**config.mk**
```make
export PLATFORM = ihp-sg13g2
export DESIGN_NAME = sw_operand_debounce
export DESIGN_NICKNAME = d
export VERILOG_FILES = /design/src/rtl/sw_operand_debounce.sv
export SDC_FILE = /design/constraint.sdc
export NUM_CORES = 1
export LEC_CHECK = 0
export ABC_AREA = 1
export CAP_MARGIN = 20
export CORE_MARGIN = 22
export CORE_UTILIZATION = 25
export DETAILED_ROUTE_END_ITERATION = 16
export DONT_BUFFER_PORTS = 1
export HOLD_SLACK_MARGIN = 0.15
export PLACE_DENSITY = 0.38
export SLEW_MARGIN = 20
export SYNTH_ARGS = -nofsm -noshare
export SYNTH_HDL_FRONTEND = slang
export SYNTH_SLANG_ARGS = --single-unit
```
**constraint.sdc**
```tcl
create_clock -name CLK -period 2.6 [get_ports CLK]
set_clock_uncertainty 0.15 [all_clocks]
set_input_delay 0.26 -clock CLK [delete_from_list [all_inputs] [get_ports CLK]]
set_output_delay 0.26 -clock CLK [all_outputs]
set_load 0.03 [all_outputs]
```
**src/rtl/sw_operand_debounce.sv**
```systemverilog
// ---------------------------------------------------------------------------
// sw_operand_debounce
//   Input stage of the adder/subtractor demo. Synchronises the nine raw board
//   switches (SW15..SW8, SW0) into the CLK domain and debounces each bit
//   independently. A bit's debounced value follows the switch only after the
//   switch has disagreed with it on STABLE_SAMPLES consecutive sample ticks.
//   One sample tick is generated every INTERVAL clock cycles.
//
// Parameters
//   INTERVAL        sample-tick period in CLK cycles (>= 1)
//   STABLE_SAMPLES  consecutive mismatching ticks needed to update (>= 1)
//
// Ports
//   CLK             system clock, rising edge
//   RST             asynchronous active-high reset
//   SW_IN[8:0]      raw switches: [8:5]=SW15..SW12, [4:1]=SW11..SW8, [0]=SW0
//   a[3:0]          debounced SW15..SW12
//   b[3:0]          debounced SW11..SW8
//   add_sub_signal  debounced SW0 (0 = add, 1 = subtract)
//   upd             one-cycle pulse in the first cycle new values are visible
// ---------------------------------------------------------------------------
module sw_operand_debounce #(
  parameter int unsigned INTERVAL       = 100000 / 2,
  parameter int unsigned STABLE_SAMPLES = 4
) (
  input  logic       CLK,
  input  logic       RST,
  input  logic [8:0] SW_IN,
  output logic [3:0] a,
  output logic [3:0] b,
  output logic       add_sub_signal,
  output logic       upd
);

  localparam int unsigned NBITS  = 9;
  localparam int unsigned TCNT_W = (INTERVAL > 1) ? $clog2(INTERVAL) : 1;
  localparam int unsigned SCNT_W = $clog2(STABLE_SAMPLES + 1);

  localparam logic [TCNT_W-1:0] TCNT_LAST = TCNT_W'(INTERVAL - 1);
  localparam logic [SCNT_W-1:0] SCNT_LAST = SCNT_W'(STABLE_SAMPLES - 1);

  // Two-flop synchroniser per switch bit
  logic [NBITS-1:0] sync1_q;
  logic [NBITS-1:0] sync2_q;

  always_ff @(posedge CLK or posedge RST) begin
    if (RST) begin
      sync1_q <= '0;
      sync2_q <= '0;
    end else begin
      sync1_q <= SW_IN;
      sync2_q <= sync1_q;
    end
  end

  // Free-running sample-tick counter; its period ignores switch activity
  logic [TCNT_W-1:0] tcnt_q;
  logic [TCNT_W-1:0] tcnt_d;
  logic              tick_c;

  assign tick_c = (tcnt_q == TCNT_LAST);

  always_comb begin
    tcnt_d = tcnt_q + TCNT_W'(1);
    if (tick_c) begin
      tcnt_d = '0;
    end
  end

  always_ff @(posedge CLK or posedge RST) begin
    if (RST) begin
      tcnt_q <= '0;
    end else begin
      tcnt_q <= tcnt_d;
    end
  end

  // Per-bit debounce state: debounced level and mismatch-tick counter
  logic [NBITS-1:0]             db_q;
  logic [NBITS-1:0]             db_d;
  logic [NBITS-1:0][SCNT_W-1:0] scnt_q;
  logic [NBITS-1:0][SCNT_W-1:0] scnt_d;
  logic [NBITS-1:0]             chg_c;
  logic                         upd_q;
  logic                         upd_d;

  // Per-bit update rule, evaluated only on sample ticks. A tick on which the
  // synchronised input agrees with the debounced level restarts the count,
  // so a bounce caught by any tick cancels progress toward an update.
  always_comb begin
    db_d   = db_q;
    scnt_d = scnt_q;
    chg_c  = '0;
    if (tick_c) begin
      for (int unsigned i = 0; i < NBITS; i++) begin
        if (sync2_q[i] == db_q[i]) begin
          scnt_d[i] = '0;
        end else if (scnt_q[i] == SCNT_LAST) begin
          db_d[i]   = sync2_q[i];
          scnt_d[i] = '0;
          chg_c[i]  = 1'b1;
        end else begin
          scnt_d[i] = scnt_q[i] + SCNT_W'(1);
        end
      end
    end
  end

  // Several bits flipping on one tick collapse into a single pulse
  assign upd_d = |chg_c;

  always_ff @(posedge CLK or posedge RST) begin
    if (RST) begin
      db_q   <= '0;
      scnt_q <= '0;
      upd_q  <= 1'b0;
    end else begin
      db_q   <= db_d;
      scnt_q <= scnt_d;
      upd_q  <= upd_d;
    end
  end

  // Outputs come straight from registers; upd lands with the new data
  assign a              = db_q[8:5];
  assign b              = db_q[4:1];
  assign add_sub_signal = db_q[0];
  assign upd            = upd_q;

endmodule

```
# == Word level (Yosys, flattened, before mapping) ==
# Index checks and enable logic that the tools add are counted.
# word_totals
regBits,71
# classes
eq_ne,19
n_bitwise,9
n_addsub,10
reduce_logical,10
mux,38
# ops
operator,count
3-bit two-way mux,18
3-bit by 1-bit adder with 3-bit output (second input constant),9
3-bit by 2-bit == test with 1-bit output (second input constant),9
3-bit AND reduction,9
1-bit two-way mux,18
16-bit by 1-bit adder with 16-bit output (second input constant),1
16-bit == test (second input constant),1
16-bit two-way mux,1
1-bit == test,9
9-bit two-way mux,1
1-bit inverter,9
9-bit OR reduction,1

# == Longest topological paths before layout ==
# Gate-level depths: netlist of run 1.
# logic_depth
ltp_word,5
mapped_depth,9
depth_no_buf,9

# == Worst setup path after synthesis of run 1 ==
# Ideal clock, no wire load.
# synth_timing
path_kind,flip-flop to flip-flop
start,register tcnt_q[0]
end,register tcnt_q[15]
synth_period_minus_slack_ps,1540
t_arrival_ps,1270
slack_ps,1060
required_ps,2331
path_buffers,0
setup_ps,119
stages_incl_launch_ff,10
cell_sequence,dfrbpq_1 -> nand2_2 -> nor3_2 -> nand4_1 -> nor3_2 -> nand3_1 -> nor3_2 -> nand2_2 -> nand2b_2 -> nor2b_2
# synth_between
elab_chain_cells,2
# synth_rtl
item,line,text
"start, declared",57,logic [TCNT_W-1:0] tcnt_q;
"start signal, assigned",74,tcnt_q <= tcnt_d;
16-bit by 1-bit adder with 16-bit output / 16-bit == test (equally long branches),"64, 61",
16-bit two-way mux *,65,if (tick_c) begin
net tcnt_d[15],58,logic [TCNT_W-1:0] tcnt_d;
# The timed path passes the listed nets; every way through them passes the cells marked *.
# A chain may end at the register's enable or synchronous reset.

# == Worst setup path after layout of run 1 ==
# layout_timing
start,register tcnt_q[0]
end,register db_q[7]
# layout_between
elab_chain_cells,2
# layout_rtl
item,line,text
16-bit == test,61,assign tick_c = (tcnt_q == TCNT_LAST);
3-bit AND reduction (no source line),-,
"end signal, assigned",114,db_q <= '0;
"end signal, assigned",118,db_q <= db_d;
"end, declared",79,logic [NBITS-1:0] db_q;
# No other way between the ends.

==> run_results.csv, run 1 <==
group,metric,value,unit
final_layout,drive_above_1_share,7.94,%
job,max-cap-violations,0,
drt,drtIter0Drc,67,
drt,wl_metal2,3.97,mm
floorplanning,tap_cells,0,
timing,period_share,67.7,%
run_status,violations,"fanout limit",
pwr,ir_worst_vdd,10300,uV
global_route,overflow,0,
pwr,switchingPower,0.403,mW
global_route,grt_max_degree,17,
setup_path,rr_worst_depth,9,
global_route,first_global_vias,2049,
floorplanning,start_util,25.4,%
global_route,track_usage,3.39,%
setup_path,reg2reg_to,"db_q[7]$_DFFE_PP0P_",
global_route,grt_pass1_wl,12.6,mm
drt,viasPerCell,5.73,
timing,drv_fanout,1,
hold_path,holdCritPathClass,"register to register",
pwr,p_clk_share,46.3,%
logic_synthesis,yosys_warnings,1,
pwr,internal_power,2.43,mW
setup_path,r2r_start,"tcnt_q[0]$_DFF_PP0_",
timing,hold_violations,0,
logic_synthesis,synthFlopType,"dfrbpq_1",
placement,place_congestion,0.475,
floorplanning,die-width,186,um
floorplanning,coreArea,0.0199,mm2
run_status,outcome,"complete, but fails checks",
pwr,power_frac_seq,52.3,%
drt,firstDrtPassIters,3,
clock_network,clkSlewWorstSetupHoldPaths,30,ps
logic_synthesis,ys_ff_latch,71,
clock_network,tritoncts,"built",
final_layout,syn2layout_area_growth,30.6,%
floorplanning,die_h,186,um
timing,setup_viol,0,
setup_path,path_max_fanout,8,
floorplanning,die_area,0.0347,mm2
setup_path,path_class,"register to register",
setup_path,startpoint,"tcnt_q[0]$_DFF_PP0_",
final_layout,fillers,1276,
clock_network,post_cts_resized,0,
timing,drv_slew,0,
setup_path,end_kind,"register",
global_route,antenna_found_initial,0,
logic_synthesis,syn_area_per_cell,21.4,um2
logic_synthesis,netlist.area_leader.share,68.8,%
logic_synthesis,yosysTopAreaCell,"dfrbpq_1",
timing,worst_pin_slew,264,ps
timing,max_freq,0.568,GHz
drt,drt_wl_total,7.70,mm
timing,fin_crit,1760,ps
pwr,power_density,429,mW/mm2
setup_path,critical_path.startpoint_type,"register",
clock_network,postCtsSetupRepairBufs,0,
final_layout,nNetsFinal,319,
pwr,design_power_total,2.83,mW
drt,wire_per_inst,24.4,um
logic_synthesis,netlist_area,0.00505,mm2
logic_synthesis,synthesis.nets,247,
logic_synthesis,synth_common_cells,"dfrbpq_1 (71), a21oi_1 (38), nor2_1 (25)",
clock_network,cts_sinks,71,
drt,route.metal4.wl,10,um
floorplanning,ios,21,
pwr,p_leak,876,nW
pwr,swShare,14.2,%
clock_network,clock_latency,290,ps
setup_path,rrSetupSlack,840,ps
setup_path,path_cells,"nand2_2 -> nor3_2 -> inv_1 -> nor3_1 -> buf_1 -> buf_1 -> buf_1 -> nand3_1 -> mux2_1",
clock_network,clk_path_buf_depth,2,
logic_synthesis,synth_seq_area_share,68.8,%
final_layout,diodes,0,
setup_path,critPathMaxStageDelay,210,ps
setup_path,crit_end,"db_q[7]$_DFFE_PP0P_",
placement,dpl.hpwl,5.08,mm
drt,drc,0,
timing,finalSetupTns,0,ps
setup_path,worst-endpoint-required,2620,ps
logic_synthesis,syn-instance-count,236,
logic_synthesis,netlist_top_cells_area,"dfrbpq_1 (69%), a21oi_1 (6.8%), nor2_1 (3.6%)",
drt,routed-wl-metal3,3.71,mm
timing,slew_headroom,89.5,%
drt,num_vias,1804,
setup_path,critPathArrivalTime,1780,ps
pwr,pwr-share-comb,1.4,%
logic_synthesis,ys_types,22,
clock_network,cts_buffers,17,
timing,rsz0062_at_grt,"false",
placement,port_buffers,0,
setup_path,crit_slowest_cell,"nor3_1",
logic_synthesis,yosysMostFrequentCell,"dfrbpq_1",
floorplanning,rows,37,
clock_network,h-tree-depth,4,
setup_path,cpMostUsedCell,"buf_1",
drt,ant_nets,0,
clock_network,cts-root-buf,"buf_8",
-- power by group through the flow --
stage	logic [mW]	clock network [mW]	registers, mW
global placement	0.0244	0	1.49
detailed placement	0.0239	0	1.49
global route	0.0437	1.39	1.48
CTS	0.0409	1.34	1.48
floorplan	0.0147	0	1.49
finish	0.0394	1.31	1.48
-- per-stage QoR --
step	hold slack, ps	instance area [um2]	setup slack, ps	std cells	utilization [%]
floorplan	33.6	5050	744	236	-
global placement	33.9	5150	858	249	25.9
CTS	150	6600	804	315	33.2
global route	166	6600	623	315	33.2
detailed placement	34.2	5150	834	249	25.9
finish	145	6600	840	315	33.2
-- timing repair --
action,4_1_cts,5_1_grt
endpoints found under the hold margin,40,0
hold buffers,40,0
endpoints found under the setup margin,0,0
-- cell type report --
class / count / area (um2) / area share, %
Sequential cell: 71 / 3480 / 52.7
Multi-Input combinational cell: 147 / 1470 / 22.2
Timing Repair Buffer: 58 / 784 / 11.9
Clock buffer: 17 / 749 / 11.4
Inverter: 13 / 72.6 / 1.10
Clock inverter: 9 / 49.0 / 0.742
-- critical path, delay by kind of cell, from the launching register on --
family | cells | cell delay, ps
AND/OR/NAND/NOR | 4 | 570
buffers and inverters | 4 | 550
multiplexers | 1 | 170
flip-flops | 1 | 200
-- placed cells by master (no fill, tap or decap), drive strengths merged --
cell type	n
mux2	9
nand2	17
nor4	1
inv	22
and2	2
nand4	2
dlygate4sd3	40
xor2	11
nand3	13
dfrbpq	71
a21oi	38
buf	35
nor3	9
xnor2	4
nor2b	12
nor2	25
nand2b	1
or3	1
o21ai	2
-- sequential cells by signal, indices dropped and copies added, names as in the netlist --
| signal | count |
|---|---|
| sync1_q | 9 |
| tcnt_q | 16 |
| db_q | 9 |
| upd | 1 |
| scnt_q | 27 |
| sync2_q | 9 |
-- per-layer routing --
metal / GRT usage (%) / part of all wire (%)
Metal2: 7.74 / 52
Metal4: 0 / 0.13
Metal3: 5.99 / 48
Metal5: 0 / 0
-- worst min path at each step --
stage / slack [ps] / depth (start not counted) / start / to
after floorplan: 30 / 0 / sync1_q[0]$_DFF_PP0_ / sync2_q[0]$_DFF_PP0_
final: 140 / 2 / scnt_q[13]$_DFFE_PP0P_ / scnt_q[13]$_DFFE_PP0P_
after global routing: 170 / 2 / tcnt_q[9]$_DFF_PP0_ / tcnt_q[9]$_DFF_PP0_
after CTS: 150 / 2 / scnt_q[13]$_DFFE_PP0P_ / scnt_q[13]$_DFFE_PP0P_
after detailed placement: 30 / 0 / sync1_q[5]$_DFF_PP0_ / sync2_q[5]$_DFF_PP0_
after global placement: 30 / 0 / sync1_q[2]$_DFF_PP0_ / sync2_q[2]$_DFF_PP0_
-- cell families after synthesis --
family	count (synthesis)	share of synthesized area, %
AO/OA/AOI/OAI	40	7.18
AND/OR/NAND/NOR	83	14.3
multiplexers	9	3.23
XOR/XNOR	15	4.31
buffers and inverters	18	2.15
flip-flops	71	68.8
(Power assumes the default switching activity.)
==> inputs of run 2 (changes only) <==
- PLACE_DENSITY: 0.38 -> 0.4
- clock period: 2.6 -> 1.58 ns (I/O delays scaled with it)
==> run_results.csv, run 2 (synthesis results as in run 1) <==
group,metric,value,unit
clock_network,postCtsSetupRepairBufs,0,
final_layout,final_common_cell,"dfrbpq_1",
pwr,ir_worst_vdd,11600,uV
placement,place_congestion,0.482,
final_layout,largest_register,"scnt_q",
pwr,internal_power,4.01,mW
timing,fin_crit,1460,ps
floorplanning,die_h,186,um
hold_path,hold_path_startpoint,"tcnt_q[0]$_DFF_PP0_",
job,max-cap-violations,0,
timing,rsz0062_at_grt,"true",
timing,drv_fanout,1,
timing,finalSetupTns,0,ps
clock_network,clk_path_buf_depth,2,
run_status,outcome,"complete, but fails checks",
final_layout,nNetsFinal,343,
floorplanning,start_util,25.4,%
drt,num_vias,1866,
final_layout,syn2layout_area_growth,36.4,%
clock_network,clock_latency,290,ps
drt,wire_per_inst,23.5,um
final_layout,top_regs,"scnt_q: 27 flops, tcnt_q: 16 flops",
global_route,antenna_found_initial,0,
timing,hold_violations,0,
hold_path,min_path_cells,1,
clock_network,clkSlewWorstSetupHoldPaths,30,ps
drt,drtIter0Drc,70,
final_layout,drive_above_1_share,9.73,%
timing,max_freq,0.685,GHz
drt,ant_nets,0,
placement,post-place-ws,3.99,ps
setup_path,reg2reg_to,"tcnt_q[15]$_DFF_PP0_",
floorplanning,ios,21,
pwr,p_clk_share,46.1,%
placement,placed_cell_area,0.00528,mm2
timing,slew_headroom,90.6,%
final_layout,diodes,0,
clock_network,cts_sinks,71,
setup_path,rrSetupSlack,120,ps
final_layout,largest_register_ffs,27,
timing,drv_slew,0,
global_route,grt_pass1_wl,13.3,mm
placement,port_buffers,0,
setup_path,r2r_start,"tcnt_q[0]$_DFF_PP0_",
pwr,p_leak,864,nW
placement,dpl.hpwl,5.36,mm
floorplanning,die_area,0.0347,mm2
hold_path,holdCritPathClass,"register to register",
pwr,power_density,677,mW/mm2
clock_network,h-tree-depth,4,
final_layout,fin_area,0.00689,mm2
pwr,swShare,14.2,%
global_route,overflow,0,
hold_path,min_to,"tcnt_q[1]$_DFF_PP0_",
drt,viasPerCell,5.50,
floorplanning,rows,37,
setup_path,path_class,"register to register",
pwr,pwr-share-comb,1.7,%
drt,drt_wl_total,7.98,mm
floorplanning,coreArea,0.0199,mm2
timing,worst_pin_slew,235,ps
setup_path,critical_path.startpoint_type,"register",
pwr,power_frac_seq,52.2,%
setup_path,critPathArrivalTime,1480,ps
setup_path,end_kind,"register",
floorplanning,die-width,186,um
floorplanning,tap_cells,0,
clock_network,tritoncts,"built",
final_layout,final_core_util,34.7,%
global_route,grt_max_degree,17,
setup_path,rr_worst_depth,9,
timing,period_share,92.4,%
global_route,first_global_vias,2132,
run_status,violations,"fanout limit",
global_route,track_usage,3.58,%
clock_network,cts_buffers,17,
final_layout,most-common-layout-cells,"dfrbpq_1 (70), dlygate4sd3_1 (48), a21oi_1 (38)",
setup_path,worst-endpoint-required,1600,ps
timing,setup_viol,0,
setup_path,path_max_fanout,4,
pwr,switchingPower,0.662,mW
clock_network,cts-root-buf,"buf_8",
timing,setup_slack,121,ps
drt,drc,0,
drt,firstDrtPassIters,3,
==> run 2: cell count changes in the layout (fill, tap and decap cells not counted), moves of 2 or more <==
cell and delta:
buf_1 +11, buf_2 +2, buf_4 +2, dlygate4sd3_1 +8
==> run 2: power by group through the flow <==
stage,Sequential [mW],Combinational (mW),Clock [mW]
global route,2.44,0.0893,2.28
detailed placement,2.45,0.0423,0
floorplan,2.45,0.0243,0
CTS,2.43,0.0831,2.20
global placement,2.45,0.0422,0
finish,2.44,0.0809,2.15
==> run 2: layer usage <==
layer,global-route usage [%],wire length [um],vias to the layer above
Metal1,-,-,1053
Metal4,0,7,0
Metal2,8.73,4460,811
Metal5,0,0,-
Metal3,5.91,3510,2
==> run 2: through the flow <==
stage | hold slack [ps] | total power [mW] | cells
floorplan | 33.6 | 2.48 | 236
global placement | 34.5 | 2.50 | 265
detailed placement | 34.2 | 2.50 | 265
CTS | 150 | 4.71 | 339
global route | 158 | 4.80 | 339
finish | 140 | 4.67 | 339
==> run 2: how the worst max path moves through the flow <==
stage / startpoint / end / slack, ps / cells after the start
after floorplan: tcnt_q[0]$_DFF_PP0_ / tcnt_q[15]$_DFF_PP0_ / 40 / 9
after global placement: tcnt_q[0]$_DFF_PP0_ / upd$_DFF_PP0_ / 50 / 9
after detailed placement: tcnt_q[0]$_DFF_PP0_ / upd$_DFF_PP0_ / 4 / 9
after CTS: tcnt_q[0]$_DFF_PP0_ / upd$_DFF_PP0_ / 90 / 9
after global routing: tcnt_q[0]$_DFF_PP0_ / tcnt_q[15]$_DFF_PP0_ / -20 / 9
final: tcnt_q[0]$_DFF_PP0_ / tcnt_q[15]$_DFF_PP0_ / 120 / 9
==> run 2: timing repair <==
| item | CTS | global route |
|---|---|---|
| setup endpoints to repair | 1 | 7 |
| resized for setup | 2 | 4 |
| hold buffers | 48 | 0 |
| hold endpoints to repair | 56 | 0 |
==> run 2: worst max-delay path: stages, from the launching register on <==
cell and delay (ps):
dfrbpq_2 200, nand2_2 70, nor3_2 130, nand4_1 180
nor3_2 120, nand3_1 130, nor3_2 170, nand2_2 90
nand2b_2 40, nor2b_2 80
==> run 2: cell type report <==
| class | instances | area [um2] |
|---|---|---|
| clock buffers | 17 | 749 |
| clock inverters | 9 | 49.0 |
| fillers | 1251 | 13000 |
| inverters | 13 | 74.4 |
| multi-input cells | 147 | 1480 |
| flip-flops and latches | 71 | 3480 |
| repair buffers | 82 | 1070 |
==> inputs of run 3 (changes only) <==
==> constraint.sdc (replaced) <==
create_clock -name CLK -period 1.58 [get_ports CLK]
set_clock_uncertainty 0.15 [all_clocks]
set_input_delay 0.079 -clock CLK [delete_from_list [all_inputs] [get_ports CLK]]
set_output_delay 0.079 -clock CLK [all_outputs]
set_load 0.03 [all_outputs]
==> run_results.csv, run 3 (synthesis results as in run 1) <==
group,metric,value,unit
global_route,overflow,0,
drt,num_vias,1891,
placement,port_buffers,0,
setup_path,cp.buffers_inverters,4,
final_layout,nNetsFinal,347,
pwr,p_clk_share,46.1,%
timing,drv_slew,0,
pwr,switchingPower,0.660,mW
timing,setup_slack,141,ps
placement,post-place-ws,-18.8,ps
final_layout,diodes,0,
pwr,ir_worst_vdd,5540,uV
final_layout,syn2layout_area_growth,36.8,%
drt,firstDrtPassIters,4,
clock_network,cts_sinks,71,
global_route,track_usage,3.44,%
pwr,pwr-share-comb,1.7,%
final_layout,instances_no_fill,343,
pwr,power_frac_seq,52.2,%
clock_network,cts-root-buf,"buf_8",
global_route,grt_max_degree,17,
floorplanning,ios,21,
final_layout,fillers,1234,
timing,hold_violations,0,
clock_network,clk_path_buf_depth,2,
clock_network,clock_latency,290,ps
timing,setup_viol,0,
final_layout,final_common_cell,"dfrbpq_1",
final_layout,top_regs,"scnt_q: 27 flops, tcnt_q: 16 flops",
run_status,outcome,"complete, but fails checks",
floorplanning,die_h,186,um
floorplanning,tap_cells,0,
drt,viasPerCell,5.51,
timing,rsz0062_at_grt,"false",
timing,drv_fanout,1,
drt,wire_per_inst,22.7,um
drt,drt_wl_total,7.78,mm
final_layout,final_core_util,34.8,%
clock_network,h-tree-depth,4,
timing,period_share,91.1,%
setup_path,critical_path.startpoint_type,"register",
timing,fin_crit,1440,ps
timing,max_freq,0.695,GHz
drt,ant_nets,0,
timing,slew_headroom,91.2,%
clock_network,clkSlewWorstSetupHoldPaths,30,ps
setup_path,critPathMaxStageDelay,200,ps
placement,dpl.hpwl,5.30,mm
pwr,swShare,14.2,%
pwr,internal_power,4.01,mW
timing,worst_pin_slew,220,ps
final_layout,largest_register,"scnt_q",
final_layout,drive_above_1_share,9.33,%
clock_network,tritoncts,"built",
setup_path,path_max_fanout,8,
setup_path,crit_slowest_cell,"dfrbpq_1",
drt,drc,0,
setup_path,end_kind,"register",
pwr,power_density,675,mW/mm2
pwr,p_leak,865,nW
setup_path,cpMostUsedCell,"buf_1",
setup_path,path_class,"register to register",
setup_path,path_cells,"inv_1 -> nor4_1 -> nand2_1 -> nor3_2 -> buf_8 -> buf_1 -> nand3_1 -> buf_1 -> mux2_1",
global_route,first_global_vias,2065,
final_layout,largest_register_ffs,27,
placement,place_congestion,0.483,
global_route,antenna_found_initial,0,
pwr,design_power_total,4.67,mW
hold_path,holdCritPathClass,"register to register",
floorplanning,coreArea,0.0199,mm2
global_route,grt_pass1_wl,12.6,mm
job,max-cap-violations,0,
setup_path,worst-endpoint-required,1610,ps
placement,placed_cell_area,0.00532,mm2
drt,drtIter0Drc,47,
setup_path,path_delay_family,"simple AND/OR/NAND/NOR gates",
floorplanning,die_area,0.0347,mm2
placement,dp.cells,268,
floorplanning,start_util,25.4,%
run_status,violations,"fanout limit",
clock_network,cts_buffers,17,
floorplanning,rows,37,
setup_path,critPathArrivalTime,1460,ps
final_layout,most-common-layout-cells,"dfrbpq_1 (71), dlygate4sd3_1 (48), a21oi_1 (38)",
floorplanning,die-width,186,um
final_layout,fin_area,0.00691,mm2
-- run 3: cell count changes in the layout (fill, tap and decap cells not counted) --
cell and delta:
buf_1 +4, buf_2 +1, dfrbpq_1 +1, dfrbpq_2 -1
buf_4 -1
-- run 3: area by class of cell --
| class | instances | area [um2] | area share, % |
|---|---|---|---|
| Timing Repair Buffer | 86 | 1090 | 15.7 |
| Inverter | 13 | 74.4 | 1.08 |
| Multi-Input combinational cell | 147 | 1480 | 21.3 |
| Clock inverter | 9 | 49.0 | 0.708 |
| Clock buffer | 17 | 749 | 10.8 |
| Sequential cell | 71 | 3480 | 50.3 |
-- run 3: worst paths after layout --
kind,slack (ps),endpoint,depth (start not counted),startpoint
min in group asynchronous,230,scnt_q[0]$_DFFE_PP0P_,2,RST
hold reg to reg,140,scnt_q[25]$_DFFE_PP0P_,2,scnt_q[25]$_DFFE_PP0P_
max in group asynchronous,590,tcnt_q[1]$_DFF_PP0_,4,RST
setup / recovery,140,db_q[4]$_DFFE_PP0P_,9,tcnt_q[6]$_DFF_PP0_
hold / removal,140,scnt_q[25]$_DFFE_PP0P_,2,scnt_q[25]$_DFFE_PP0P_
setup reg to reg,140,db_q[4]$_DFFE_PP0P_,9,tcnt_q[6]$_DFF_PP0_
-- run 3: what timing repair did --
action	4_1_cts	5_1_grt
pin swaps	0	2
setup buffers	0	1
hold buffers	48	0
gates resized for setup	1	0
setup endpoints to repair	1	1
endpoints found under the hold margin	68	0
-- run 3: power groups by stage --
stage	Clock (mW)	Sequential, mW	Combinational, mW
4_1_cts	2.20	2.43	0.0820
3_5_place_dp	0	2.45	0.0414
6_report	2.15	2.43	0.0801
5_1_grt	2.28	2.43	0.0876
2_1_floorplan	0	2.45	0.0243
3_3_place_gp	0	2.45	0.0420
-- run 3: worst min-delay path: stages, from the launching register on --
cell and delay (ps):
dfrbpq_1 180, a21oi_1 50, nor2_1 40
-- run 3: per-stage QoR --
stage | hold slack (ps) | setup TNS (ps)
after floorplan | -38.8 | 0
after global placement | -38.6 | -13.4
after detailed placement | -38.6 | -18.8
after CTS | 150 | 0
after global routing | 161 | 0
final | 142 | 0
-- run 3: per-layer routing --
metal | track usage [%] | wire length, um
Metal5 | 0 | 0
Metal4 | 0 | 45
Metal3 | 5.68 | 3400
Metal2 | 8.38 | 4340
